File: config.mk
export PLATFORM = ihp-sg13g2
export DESIGN_NAME = read_ptr_ctrl
export DESIGN_NICKNAME = d
export VERILOG_FILES = /design/src/rtl/read_ptr_ctrl.sv
export SDC_FILE = /design/constraint.sdc
export NUM_CORES = 1
export LEC_CHECK = 0
export ABC_AREA = 1
export ABC_CLOCK_PERIOD_IN_PS = 2700
export BUFFER_PORTS_ARGS = -buffer_cell sg13g2_buf_2
export CORE_MARGIN = 24
export CORE_UTILIZATION = 45
export DETAILED_ROUTE_END_ITERATION = 10
export PLACE_DENSITY = 0.69
export REMOVE_ABC_BUFFERS = 1
export SYNTH_ARGS = -nofsm -noshare
export SYNTH_HDL_FRONTEND = slang
export SYNTH_SLANG_ARGS = --single-unit
File: constraint.sdc
create_clock -name rclk -period 2.7 [get_ports rclk]
set_input_delay 0.405 -clock rclk [delete_from_list [all_inputs] [get_ports rclk]]
set_output_delay 0.405 -clock rclk [all_outputs]
set_load 0.01 [all_outputs]
File: src/rtl/read_ptr_ctrl.sv
// Read-side pointer control for an asynchronous FIFO.
// It synchronizes the Gray write pointer into rclk and keeps the binary and
// Gray read pointers. It also produces registered empty, almost-empty and
// occupancy flags, and a sticky underflow error.
module read_ptr_ctrl #(
    parameter int ADDR_W      = 9,
    parameter int SYNC_STAGES = 2    // legal range 2..4
) (
    input  logic              rclk,
    input  logic              rrst,
    input  logic              rd_en,
    input  logic [ADDR_W:0]   wptr_gray,
    input  logic [ADDR_W:0]   aempty_thresh,
    input  logic              clr_err,
    output logic [ADDR_W-1:0] raddr,
    output logic [ADDR_W:0]   rptr_gray,
    output logic              rempty,
    output logic              raempty,
    output logic [ADDR_W:0]   rcount,
    output logic              underflow
);

    logic [SYNC_STAGES-1:0][ADDR_W:0] sync_q;
    logic [ADDR_W:0] wq_gray;
    logic [ADDR_W:0] wq_bin;
    logic [ADDR_W:0] rbin;
    logic [ADDR_W:0] rbin_next;
    logic [ADDR_W:0] rgray_next;
    logic [ADDR_W:0] count_next;
    logic            rd_fire;

    assign wq_gray = sync_q[SYNC_STAGES-1];

    // Gray to binary: each binary bit is the XOR of all Gray bits at or above it
    always_comb begin
        wq_bin = '0;
        for (int i = 0; i <= ADDR_W; i++) begin
            wq_bin[i] = ^(wq_gray >> i);
        end
    end

    // Next-state pointer and occupancy math. A read is allowed only when the
    // FIFO is not empty, so a blocked read never moves the pointer.
    always_comb begin
        rd_fire    = rd_en & ~rempty;
        rbin_next  = rbin + {{ADDR_W{1'b0}}, rd_fire};
        rgray_next = (rbin_next >> 1) ^ rbin_next;
        count_next = wq_bin - rbin_next;
    end

    assign raddr = rbin[ADDR_W-1:0];

    // Write-pointer synchronizer chain; reset flushes all stages
    always_ff @(posedge rclk) begin
        if (rrst) begin
            sync_q <= '0;
        end else begin
            sync_q <= {sync_q[SYNC_STAGES-2:0], wptr_gray};
        end
    end

    // Read pointers and flags. They all compare the post-read pointer
    // against the freshly synchronized write pointer.
    always_ff @(posedge rclk) begin
        if (rrst) begin
            rbin      <= '0;
            rptr_gray <= '0;
            rempty    <= 1'b1;
            raempty   <= 1'b1;
            rcount    <= '0;
        end else begin
            rbin      <= rbin_next;
            rptr_gray <= rgray_next;
            rempty    <= (rgray_next == wq_gray);
            raempty   <= (count_next <= aempty_thresh);
            rcount    <= count_next;
        end
    end

    // Sticky underflow. A new underflow in the same cycle beats the clear.
    always_ff @(posedge rclk) begin
        if (rrst) begin
            underflow <= 1'b0;
        end else begin
            underflow <= (rd_en & rempty) | (underflow & ~clr_err);
        end
    end

endmodule

Word-level counts from Yosys, hierarchy flattened:

Index checks and enable logic that the tools add are counted.

* add/sub/neg operators: 2
* magnitude comparators: 1
* eq/ne operators: 1
* bitwise logic cells: 7
* reduce and logical (&&, ||, !) cells: 10

Operators with widths (number)
* $reduce_xor A10 Y1: 10
* $add A10 B1 Y10: 1
* $eq A10 B10 Y1: 1
* $le A10 B10 Y1: 1
* $sub A10 B10 Y10: 1
* $xor A9 B10 Y10: 1
* $and A1 B1 Y1: 3
* $not A1 Y1: 2
* $or A1 B1 Y1: 1

* flip-flop bits (word level): 53
* input bits: 24

Depth between registers and ports, before layout:

Gate-level depths: netlist of run 1.

* word-level depth: 5
* gate-level depth with buffers: 32
* mapped depth without buffers: 32

Worst setup path after synthesis of run 1:

OpenSTA, ideal clock, no wires.

* path type: input port to flip-flop
* start: in rd_en
* end: reg raempty
* library setup time: 120 ps
* arrival time: 1991 ps
* data required time: 2580 ps
* setup slack: 590 ps
* cell stages on the path: 31
* path buffers: 0
* cell sequence: nand3_1 -> nor2_2 -> inv_1 -> nor2_2 -> inv_1 -> nor2_1 -> inv_1 -> nor2_2 -> inv_2 -> nor2_2 -> inv_2 -> nor2_2 -> inv_2 -> nor2_1 -> inv_1 -> nand2_2 -> inv_2 -> nor2_1 -> inv_1 -> nand2_1 -> inv_1 -> nand3_1 -> nand2_1 -> nand2_2 -> nand2_2 -> nor2_1 -> nand2_1 -> nand2_1 -> nand2_1 -> nand2_1 -> nand2_1

* cells in the longest elaborated chain, start to end: 4

RTL lines
* from (decl): RTL line 11 `input logic rd_en,`
* $and A1 B1 Y1: RTL line 45 `rd_fire = rd_en & ~rempty;`
* $add A10 B1 Y10: RTL line 46 `rbin_next = rbin + {{ADDR_W{1'b0}}, rd_fire};`
* $sub A10 B10 Y10: RTL line 48 `count_next = wq_bin - rbin_next;`
* $le A10 B10 Y1: RTL line 75 `raempty <= (count_next <= aempty_thresh);`
* to (signal assigned): RTL line 75
* to (decl): RTL line 18 `output logic raempty,`

Every way passes these cells.
A chain may end at the register's enable or synchronous reset.

Worst setup path in the final report of run 1:

* start: reg sync_q (netlist bit wq_gray[8])
* end: reg raempty

* cells in the longest elaborated chain, start to end: 3
* elaborated cells between the ends (all ways): 11
* those cells by class: add/sub (1); order compare (1); reduce/logical (9)

RTL lines
* from (decl): RTL line 23 `logic [SYNC_STAGES-1:0][ADDR_W:0] sync_q;`
* from (signal assigned): RTL line 58 `sync_q <= {sync_q[SYNC_STAGES-2:0], wptr_gray};`
* $reduce_xor A10 Y1: RTL line 38 `wq_bin[i] = ^(wq_gray >> i);`
* $sub A10 B10 Y10 (*): RTL line 48
* $le A10 B10 Y1 (*): RTL line 75

Every way passes the cells marked *; elsewhere a longest branch is shown, timed or not.

==> results of run 1 <==
## metrics by stage
step	hold WS, ns	total power (µW)
after floorplan	0.243	1300
after global placement	0.247	1370
after detailed placement	0.248	1380
after CTS	0.248	1670
after global routing	0.260	1730
final	0.252	1650
## worst reg2reg max path: stages, from the launching register on
cell,delay [ns]
dfrbpq_1,0.21
xor2_1,0.17
nand2_2,0.09
nand3_1,0.07
nand3_1,0.15
nand3_1,0.13
nand2_2,0.08
nand2_1,0.06
nand3b_1,0.17
a21oi_2,0.12
nand2_2,0.08
nand3_1,0.08
nand2_1,0.10
nand2_2,0.05
nand2_2,0.04
nor2_1,0.08
nand2_2,0.06
nor2_2,0.06
nand3_1,0.10
nor3_1,0.14
nor2b_1,0.07
nand2_1,0.05
nand2_1,0.05
nand2_1,0.03
## state kept, by name, summed over array words and instances (netlist names)
| name | flops |
|---|---|
| sync_q | 10 |
| raempty | 1 |
| wq_gray | 10 |
| rempty | 1 |
| rbin | 10 |
| underflow | 1 |
| rptr_gray | 9 |
| rcount | 10 |
## logic make-up (layout without fill, tap and decap cells)
| family | Yosys count | in the layout | synth area share |
|---|---|---|---|
| AOI/OAI and AO/OA | 12 | 12 | 0.0238 |
| DFF | 52 | 52 | 0.499 |
| xor gates and xnor gates | 32 | 32 | 0.0910 |
| and+or+nand+nor | 197 | 197 | 0.327 |
| other | 1 | 52 | 0.00142 |
| buffers and inverters | 48 | 118 | 0.0573 |
## power by group through the flow
stage | combinational [µW] | clock [µW] | sequential [µW]
floorplan | 175 | 0 | 1120
global placement | 252 | 0 | 1110
detailed placement | 261 | 0 | 1110
CTS | 262 | 307 | 1100
global route | 297 | 334 | 1100
finish | 261 | 289 | 1100
## routing by layer
| layer | up-vias | global-route usage | wire length (µm) |
|---|---|---|---|
| Metal1 | 1272 | - | - |
| Metal2 | 858 | 0.122 | 4490 |
| Metal3 | 10 | 0.0756 | 3550 |
| Metal4 | 0 | 0 | 43 |
| Metal5 | - | 0 | 0 |
## cells in the mapped netlist
cell type,instances,area share
nor4_1,1,0.0021
buf_4,1,0.0028
nor2b_1,26,0.046
o21ai_1,1,0.0018
nand2b_1,7,0.012
inv_2,7,0.010
and2_1,2,0.0036
nand4_1,1,0.0021
a21oi_1,8,0.014
a22oi_1,1,0.0021
inv_1,35,0.037
nand2_1,52,0.074
nor3_1,2,0.0036
nor2_2,6,0.013
dfrbpq_1,52,0.50
nand3b_1,4,0.010
xor2_1,10,0.028
buf_1,5,0.0071
nand2b_2,1,0.0028
nor2_1,51,0.073
a21oi_2,2,0.0057
nand3_1,25,0.044
xnor2_1,22,0.063
tiehi,1,0.0014
nand2_2,19,0.041
## final timing paths
check	from	end	slack [ns]	cells after the start
max reg2reg	wq_gray[8]	raempty	0.35	23
max	wq_gray[8]	raempty	0.35	23
min	sync_q[2]	wq_gray[2]	0.25	1
min reg2reg	sync_q[2]	wq_gray[2]	0.25	1
## area by class of cell
cell class	instances	area, µm²
fillers	632	4700
clock buffers	9	131
multi-input cells	241	2260
clock inverters	4	21.8
inverters	42	241
flip-flops and latches	52	2550
tie cells	52	377
repair buffers	63	557
==> flow_summary_export.csv, run 1 <==
group,metric,value,unit
timing,period_needed,2.35,ns
setup_path,cpMostUsedCell,"nand2_2",
drt,drtIter0Drc,139,
global_routing,grt_use_total,0.0482,
drt,drc,0,
power_and_ir_drop,vdd_drop_max,3.42,mV
clock_network,cts_tree,"done",
power_and_ir_drop,p_sw,322,µW
clock_network,cts_sinks,52,
setup_path,cp_data_arrival_time,2.47,ns
power_and_ir_drop,p_int,1330,µW
hold_path,hold_path_class,"reg2reg",
setup_path,cpMaxStageDelayCell,"dfrbpq_1",
timing,tns,0,ns
setup_path,cp_top_family,"simple AND/OR/NAND/NOR gates",
timing,max_clock_freq,425,MHz
power_and_ir_drop,p_leak,0.317,µW
finish,layout-drive-gt1-share,0.214,
finish,fin_cells,463,
placement,dp_hpwl,6.77,mm
timing,clock_skew,0.00864,ns
clock_network,ctsResizeCount,0,
timing,relSlewSlack,0.922,
finish,final_common_cell,"buf_2",
finish,utilization,0.566,
clock_network,hold_buffers,0,
global_routing,grt_max_degree,9,
power_and_ir_drop,seqPwrFrac,0.667,
clock_network,clk_path_buf_depth,2,
die,dieArea,23900,µm²
global_routing,grt_pass1_vias,2190,
yosys,synthCells,342,
finish,layout_common_cells,"buf_2, nand2_1, dfrbpq_1, tiehi, nor2_1",
setup_path,criticalPathCategory,"reg2reg",
placement,dp.cells,450,
clock_network,htreeDepth,3,
yosys,synth_area,5100,µm²
yosys,synth_seq_cells,52,
power_and_ir_drop,pwr-share-clk,0.175,
power_and_ir_drop,switching_share,0.195,
die,initial_core_util,0.471,
clock_network,worstSkewPairLatency,0.23,ns
placement,place_congestion,0.512,
global_routing,antenna_found_initial,0,
die,core,10800,µm²
die,taps,0,
drt,drt_wl_total,8.08,mm
finish,syn_to_final_growth,20.2,%
global_routing,overflow,0,
drt,drtPass1Iterations,4,
timing,finalHoldViolations,0,
job,cap_violations,0,
die,die_w,154,µm
placement,place.port_buffers,55,
die,fp-row-count,27,
setup_path,worstPathBufferInverterCount,0,
setup_path,path_cells,"xor2_1 > nand2_2 > nand3_1 > nand3_1 > nand3_1 > nand2_2 > nand2_1 > nand3b_1 > a21oi_2 > nand2_2 > nand3_1 > nand2_1 > nand2_2 > nand2_2 > nor2_1 > nand2_2 > nor2_2 > nand3_1 > nor3_1 > nor2b_1 > nand2_1 > nand2_1 > nand2_1",
finish,final_area,6130,µm²
setup_path,required,2.82,ns
die,pin_count,56,
drt,via_per_inst,4.62,
timing,setup_slack,0.349,ns
timing,maxSlewViolCount,0,
timing,period_share,0.871,
clock_network,root_buffer,"buf_4",
yosys,ys_types,25,
timing,tightest_slew,0.196,ns
timing,finalSetupViolCount,0,
clock_network,cts_setup_buffers,0,
die,chipHeight,154,µm
placement,preCtsSetupSlack,0.245,ns
outcome,status,"finished, final reports clean",
yosys,synth-seq-area-share,0.499,
clock_network,numCtsBuffers,9,
yosys,ys_warn_count,1,
clock_network,cts.clk_slew.worst_paths,0.05,ns
timing,drv_fanout,0,
setup_path,path_max_fanout,4,
finish,antennaDiodeCount,0,
power_and_ir_drop,powerDensity,269,nW/µm²
setup_path,end_kind,"flip-flop",
finish,fin_nets,485,
placement,placed_area,5980,µm²
setup_path,startpoint_type,"flip-flop",
drt,ant_nets,0,
drt,vias,2140,
drt,wire_per_inst,17.5,µm
global_routing,grt_pass1_wl,12.9,mm
timing,rsz0062_at_grt,"false",
yosys,avgSynthCellArea,14.9,µm²
setup_path,cpPeakStageDelay,0.21,ns
power_and_ir_drop,combPwrFrac,0.158,
Power figures use the tool's default switching activity.
==> run 2, diff against run 1 <==
--- a/config.mk
+++ b/config.mk
@@ -7,3 +7,2 @@
 export LEC_CHECK = 0
-export ABC_AREA = 1
 export ABC_CLOCK_PERIOD_IN_PS = 2700
@@ -12,4 +11,5 @@
 export CORE_UTILIZATION = 45
+export CTS_CLUSTER_SIZE = 7
 export DETAILED_ROUTE_END_ITERATION = 10
-export PLACE_DENSITY = 0.69
+export PLACE_DENSITY = 0.66
 export REMOVE_ABC_BUFFERS = 1
--- a/constraint.sdc
+++ b/constraint.sdc
@@ -3,2 +3,2 @@
 set_output_delay 0.405 -clock rclk [all_outputs]
-set_load 0.01 [all_outputs]
+set_load 0.005 [all_outputs]
==> flow_summary_export.csv, run 2 <==
group,metric,value,unit
outcome,status,"finished, final reports clean",
timing,relSlewSlack,0.891,
die,taps,0,
power_and_ir_drop,pwr-share-clk,0.170,
setup_path,cp_data_arrival_time,2.66,ns
setup_path,criticalPathCategory,"reg2reg",
power_and_ir_drop,combPwrFrac,0.230,
power_and_ir_drop,vdd_drop_max,6.39,mV
yosys,synth.most_common_cell,"nor2_1",
finish,layout-drive-gt1-share,0.146,
timing,period_needed,2.55,ns
die,dieArea,30300,µm²
setup_path,cpMostUsedCell,"xnor2_1",
finish,antennaDiodeCount,0,
timing,clock_skew,0.00934,ns
placement,placed_area,7960,µm²
clock_network,root_buffer,"buf_4",
setup_path,worstPathBufferInverterCount,4,
die,chipHeight,174,µm
die,fp-row-count,32,
finish,fin_cells,651,
timing,drv_fanout,0,
global_routing,overflow,0,
job,cap_violations,0,
placement,dp_hpwl,10.8,mm
timing,max_clock_freq,391,MHz
setup_path,path_cells,"xnor2_1 > xnor2_1 > buf_8 > buf_2 > xnor2_1 > buf_2 > nand3b_1 > a221oi_1 > a21o_1 > a21o_2 > a21o_1 > nand4_1 > nor4_2 > buf_1 > a22oi_1 > and2_1 > a221oi_1",
yosys,muxShareOfSynthArea,0.0243,
die,initial_core_util,0.470,
die,die_w,174,µm
yosys,synth-seq-area-share,0.356,
clock_network,worstSkewPairLatency,0.24,ns
yosys,yosysTopAreaCellShare,0.356,
hold_path,hold_path_class,"reg2reg",
finish,final_area,8370,µm²
yosys,synth_area,7150,µm²
power_and_ir_drop,p_sw,414,µW
setup_path,cp_top_family,"compound AO/OA/AOI/OAI gates",
drt,ant_nets,0,
yosys,synth_compound_area_frac,0.126,
setup_path,startpoint_type,"flip-flop",
drt,drtPass1Iterations,4,
finish,syn_to_final_growth,17.0,%
timing,maxSlewViolCount,0,
finish,final_common_cell,"buf_1",
timing,tightest_slew,0.272,ns
clock_network,numCtsBuffers,9,
yosys,yosys-top-cells-count,"nor2_1, dfrbpq_1, xnor2_1",
yosys,yosysTopAreaCell,"dfrbpq_1",
setup_path,cpMaxStageDelayCell,"dfrbpq_1",
power_and_ir_drop,seqPwrFrac,0.600,
power_and_ir_drop,powerDensity,219,nW/µm²
die,pin_count,56,
yosys,ys_types,37,
setup_path,cpPeakStageDelay,0.21,ns
drt,drt_wl_total,13.9,mm
clock_network,cts_sinks,52,
global_routing,grt_pass1_vias,3675,
yosys,yosys_most_used_dff,"dfrbpq_1",
timing,tns,0,ns
die,core,15200,µm²
global_routing,antenna_found_initial,0,
yosys,avgSynthCellArea,14.7,µm²
placement,place_congestion,0.497,
yosys,synthCells,488,
clock_network,cts_tree,"done",
drt,vias,3664,
timing,finalSetupViolCount,0,
placement,place.port_buffers,55,
yosys,synth_simple_gate_area_frac,0.267,
timing,finalHoldViolations,0,
drt,via_per_inst,5.63,
clock_network,cts.clk_slew.worst_paths,0.06,ns
finish,fin_nets,673,
drt,drc,0,
clock_network,hold_buffers,0,
setup_path,required,2.81,ns
drt,drtIter0Drc,225,
global_routing,grt_pass1_wl,21.9,mm
yosys,synth_seq_cells,52,
yosys,yosys-top-cells-area,"dfrbpq_1, xnor2_1, nor2_1",
finish,layout_common_cells,"buf_1, buf_2, nor2_1",
setup_path,end_kind,"flip-flop",
timing,period_share,0.946,
global_routing,grt_use_total,0.0607,
power_and_ir_drop,p_leak,0.460,µW
clock_network,htreeDepth,3,
yosys,synth_comb_area_leader,"simple AND/OR/NAND/NOR gates",
global_routing,grt_max_degree,9,
setup_path,path_max_fanout,7,
power_and_ir_drop,switching_share,0.226,
drt,wire_per_inst,21.3,µm
power_and_ir_drop,p_int,1420,µW
yosys,synthXorXnorAreaFrac,0.140,
clock_network,clk_path_buf_depth,2,
yosys,ys_warn_count,1,
placement,dp.cells,615,
-- run 2: cell count changes after synthesis, moves of 15 or more --
cell      delta
nand2_2     -18
xnor2_1     +29
buf_1       +21
nor3_1      +15
a221oi_1    +15
a21oi_1     +17
nand3_1     -15
o21ai_1     +23
inv_1       -22
nand2_1     -15
-- run 2: final cells by class --
class,instances,area (µm²)
inverter,15,85.3
timing repair buffer,141,1200
clock buffer,9,131
fill,893,6840
tie,52,377
sequential,52,2550
clock inverter,4,21.8
multi-input combinational,378,4010
-- run 2: metal layers --
metal	vias up	GRT usage	wire (µm)
Metal1	1961	-	-
Metal4	2	0.000581	428
Metal5	-	0	50
Metal2	1621	0.150	7090
Metal3	80	0.0984	6310
-- run 2: cell families after synthesis --
group	count (synthesis)
AOI/OAI and AO/OA	84
buffers and inverters	57
muxes	9
DFF	52
and+or+nand+nor	216
other	1
xor gates and xnor gates	69
-- run 2: power by group through the flow --
stage          Sequential [µW]  Combinational, µW  Clock [µW]
2_1_floorplan             1120                248           0
3_3_place_gp              1110                377           0
3_5_place_dp              1110                386           0
4_1_cts                   1100                392         333
5_1_grt                   1100                466         359
6_report                  1100                421         311
-- run 2: through the flow --
stage / power, µW / hold slack (ns) / setup slack, ns / util
2_1_floorplan: 1370 / 0.243 / -0.748 / -
3_3_place_gp: 1490 / 0.248 / -0.0465 / 0.523
3_5_place_dp: 1500 / 0.249 / -0.177 / 0.523
4_1_cts: 1820 / 0.251 / 0.00602 / 0.535
5_1_grt: 1930 / 0.263 / -0.0365 / 0.550
6_report: 1830 / 0.255 / 0.146 / 0.550
-- run 2: path summary, 6_finish.rpt --
kind         startpoint    endpoint  slack [ns]  cells past startpoint
min           sync_q[2]  wq_gray[2]        0.26                      1
max reg2reg  wq_gray[6]     raempty        0.15                     17
min reg2reg   sync_q[2]  wq_gray[2]        0.26                      1
max          wq_gray[6]     raempty        0.15                     17
-- run 2: repair_timing --
action	4_1_cts	5_1_grt
endpoints found under the setup margin	1	3
setup buffers	1	22
pin swaps	2	14
gates resized for setup	0	9
==> run 3, diff against run 2 <==
- CORE_UTILIZATION: 45 -> 50
- PLACE_DENSITY: 0.66 -> 0.72
==> flow_summary_export.csv, run 3 (same netlist as run 2, synthesis figures left out) <==
group,metric,value,unit
placement,dp_hpwl,10.8,mm
finish,layout_common_cells,"buf_1, buf_2, nor2_1",
timing,drv_fanout,0,
finish,antennaDiodeCount,0,
die,pin_count,56,
finish,final_common_cell,"buf_1",
drt,drtPass1Iterations,4,
setup_path,cp_data_arrival_time,2.65,ns
setup_path,cpMaxStageDelayCell,"dfrbpq_1",
setup_path,cpPeakStageDelay,0.21,ns
clock_network,cts_sinks,52,
timing,maxSlewViolCount,0,
global_routing,grt_pass1_vias,3534,
setup_path,required,2.81,ns
die,chipHeight,168,µm
die,core,13600,µm²
timing,max_clock_freq,395,MHz
clock_network,cts.clk_slew.worst_paths,0.06,ns
clock_network,root_buffer,"buf_4",
timing,tightest_slew,0.278,ns
drt,drtIter0Drc,281,
finish,fin_nets,674,
clock_network,worstSkewPairLatency,0.24,ns
outcome,status,"finished, final reports clean",
finish,fillers,736,
drt,drc,0,
global_routing,grt_use_total,0.0643,
power_and_ir_drop,powerDensity,216,nW/µm²
setup_path,worstPathBufferInverterCount,3,
clock_network,htreeDepth,3,
global_routing,grt_max_degree,9,
drt,drt_wl_total,13.5,mm
global_routing,antenna_found_initial,0,
die,initial_core_util,0.528,
job,cap_violations,0,
timing,finalHoldViolations,0,
die,fp-row-count,30,
timing,relSlewSlack,0.889,
global_routing,use_metal3,0.0966,
timing,clock_skew,0.0117,ns
finish,utilization,0.615,
finish,syn_to_final_growth,16.5,%
drt,vias,3628,
timing,finalSetupViolCount,0,
global_routing,busiest_layer,"Metal2",
setup_path,cp_top_family,"simple AND/OR/NAND/NOR gates",
setup_path,path_cells,"xnor2_1 > xnor2_1 > buf_2 > mux2_2 > nor4_2 > buf_2 > buf_1 > xnor2_1 > a221oi_1 > o21ai_1 > or4_1 > nand4_1 > and4_2 > a21oi_1 > a221oi_1 > and3_1 > a221oi_1",
placement,place.port_buffers,55,
setup_path,end_kind,"flip-flop",
setup_path,criticalPathCategory,"reg2reg",
finish,layout-drive-gt1-share,0.143,
clock_network,hold_buffers,0,
clock_network,numCtsBuffers,9,
global_routing,grt_pass1_wl,21.5,mm
timing,period_needed,2.53,ns
drt,via_per_inst,5.56,
power_and_ir_drop,vdd_drop_max,4.40,mV
placement,place_congestion,0.507,
hold_path,hold_path_class,"reg2reg",
die,dieArea,28100,µm²
power_and_ir_drop,p_leak,0.364,µW
placement,preCtsSetupSlack,-0.0273,ns
clock_network,cts_tree,"done",
drt,wire_per_inst,20.7,µm
setup_path,startpoint_type,"flip-flop",
drt,ant_nets,0,
global_routing,overflow,0,
timing,period_share,0.938,
die,die_w,168,µm
timing,setup_slack,0.167,ns
die,taps,0,
global_routing,grtUsagemetal4,0,
setup_path,path_max_fanout,4,
global_routing,grtUsagemetal2,0.168,
clock_network,clk_path_buf_depth,2,
-- run 3: cell count changes in the layout (fill, tap and decap cells not counted) --
cell	previous run	this run
nor4_2	4	5
buf_8	3	0
buf_2	64	65
nor4_1	6	5
buf_4	10	9
buf_1	73	77
-- run 3: cell type report --
| cell class | instances | area (µm²) | area share |
|---|---|---|---|
| Multi-Input combinational cell | 378 | 4020 | 0.482 |
| Sequential cell | 52 | 2550 | 0.306 |
| Timing Repair Buffer | 142 | 1150 | 0.138 |
| Tie cell | 52 | 377 | 0.0453 |
| Clock buffer | 9 | 131 | 0.0157 |
| Inverter | 15 | 85.3 | 0.0102 |
| Clock inverter | 4 | 21.8 | 0.00261 |
-- run 3: power breakdown --
group,internal (µW),switching [µW]
Combinational,187,215
Sequential,1090,12.6
Clock,127,168
Total,1400,396
-- run 3: what timing repair did --
action                                  CTS  global route
gates resized for setup                   0             7
setup buffers                             0            17
endpoints found under the setup margin    0             1
-- run 3: final timing paths --
path / from / to / slack [ns] / depth (start not counted)
worst max register to register: wq_gray[6] / raempty / 0.17 / 17
worst min register to register: sync_q[7] / wq_gray[7] / 0.25 / 1
worst max-delay path: wq_gray[6] / raempty / 0.17 / 17
worst min-delay path: sync_q[7] / wq_gray[7] / 0.25 / 1
-- run 3: worst register-to-register path: stages, from the launching register on --
cell and delay, ns:
dfrbpq_1 0.21, xnor2_1 0.12, xnor2_1 0.14, buf_2 0.14
mux2_2 0.19, nor4_2 0.13, buf_2 0.14, buf_1 0.09
xnor2_1 0.07, a221oi_1 0.14, o21ai_1 0.13, or4_1 0.21
nand4_1 0.06, and4_2 0.19, a21oi_1 0.08, a221oi_1 0.18
and3_1 0.17, a221oi_1 0.04
-- run 3: stage by stage --
step	area (µm²)	power [µW]	hold WS (ns)	setup TNS, ns	instances
finish	8330	1800	0.249	0	652
global route	8330	1890	0.252	-0.0181	652
CTS	8160	1800	0.253	0	635
detailed placement	8010	1500	0.248	-0.0273	622
global placement	8010	1490	0.247	0	622
floorplan	7000	1370	0.243	-1.92	497
-- run 3: layer usage --
layer	wire (µm)	up-vias	share of wire
Metal5	0	-	0
Metal1	-	1961	-
Metal4	503	0	0.037
Metal3	5830	101	0.43
Metal2	7180	1566	0.53
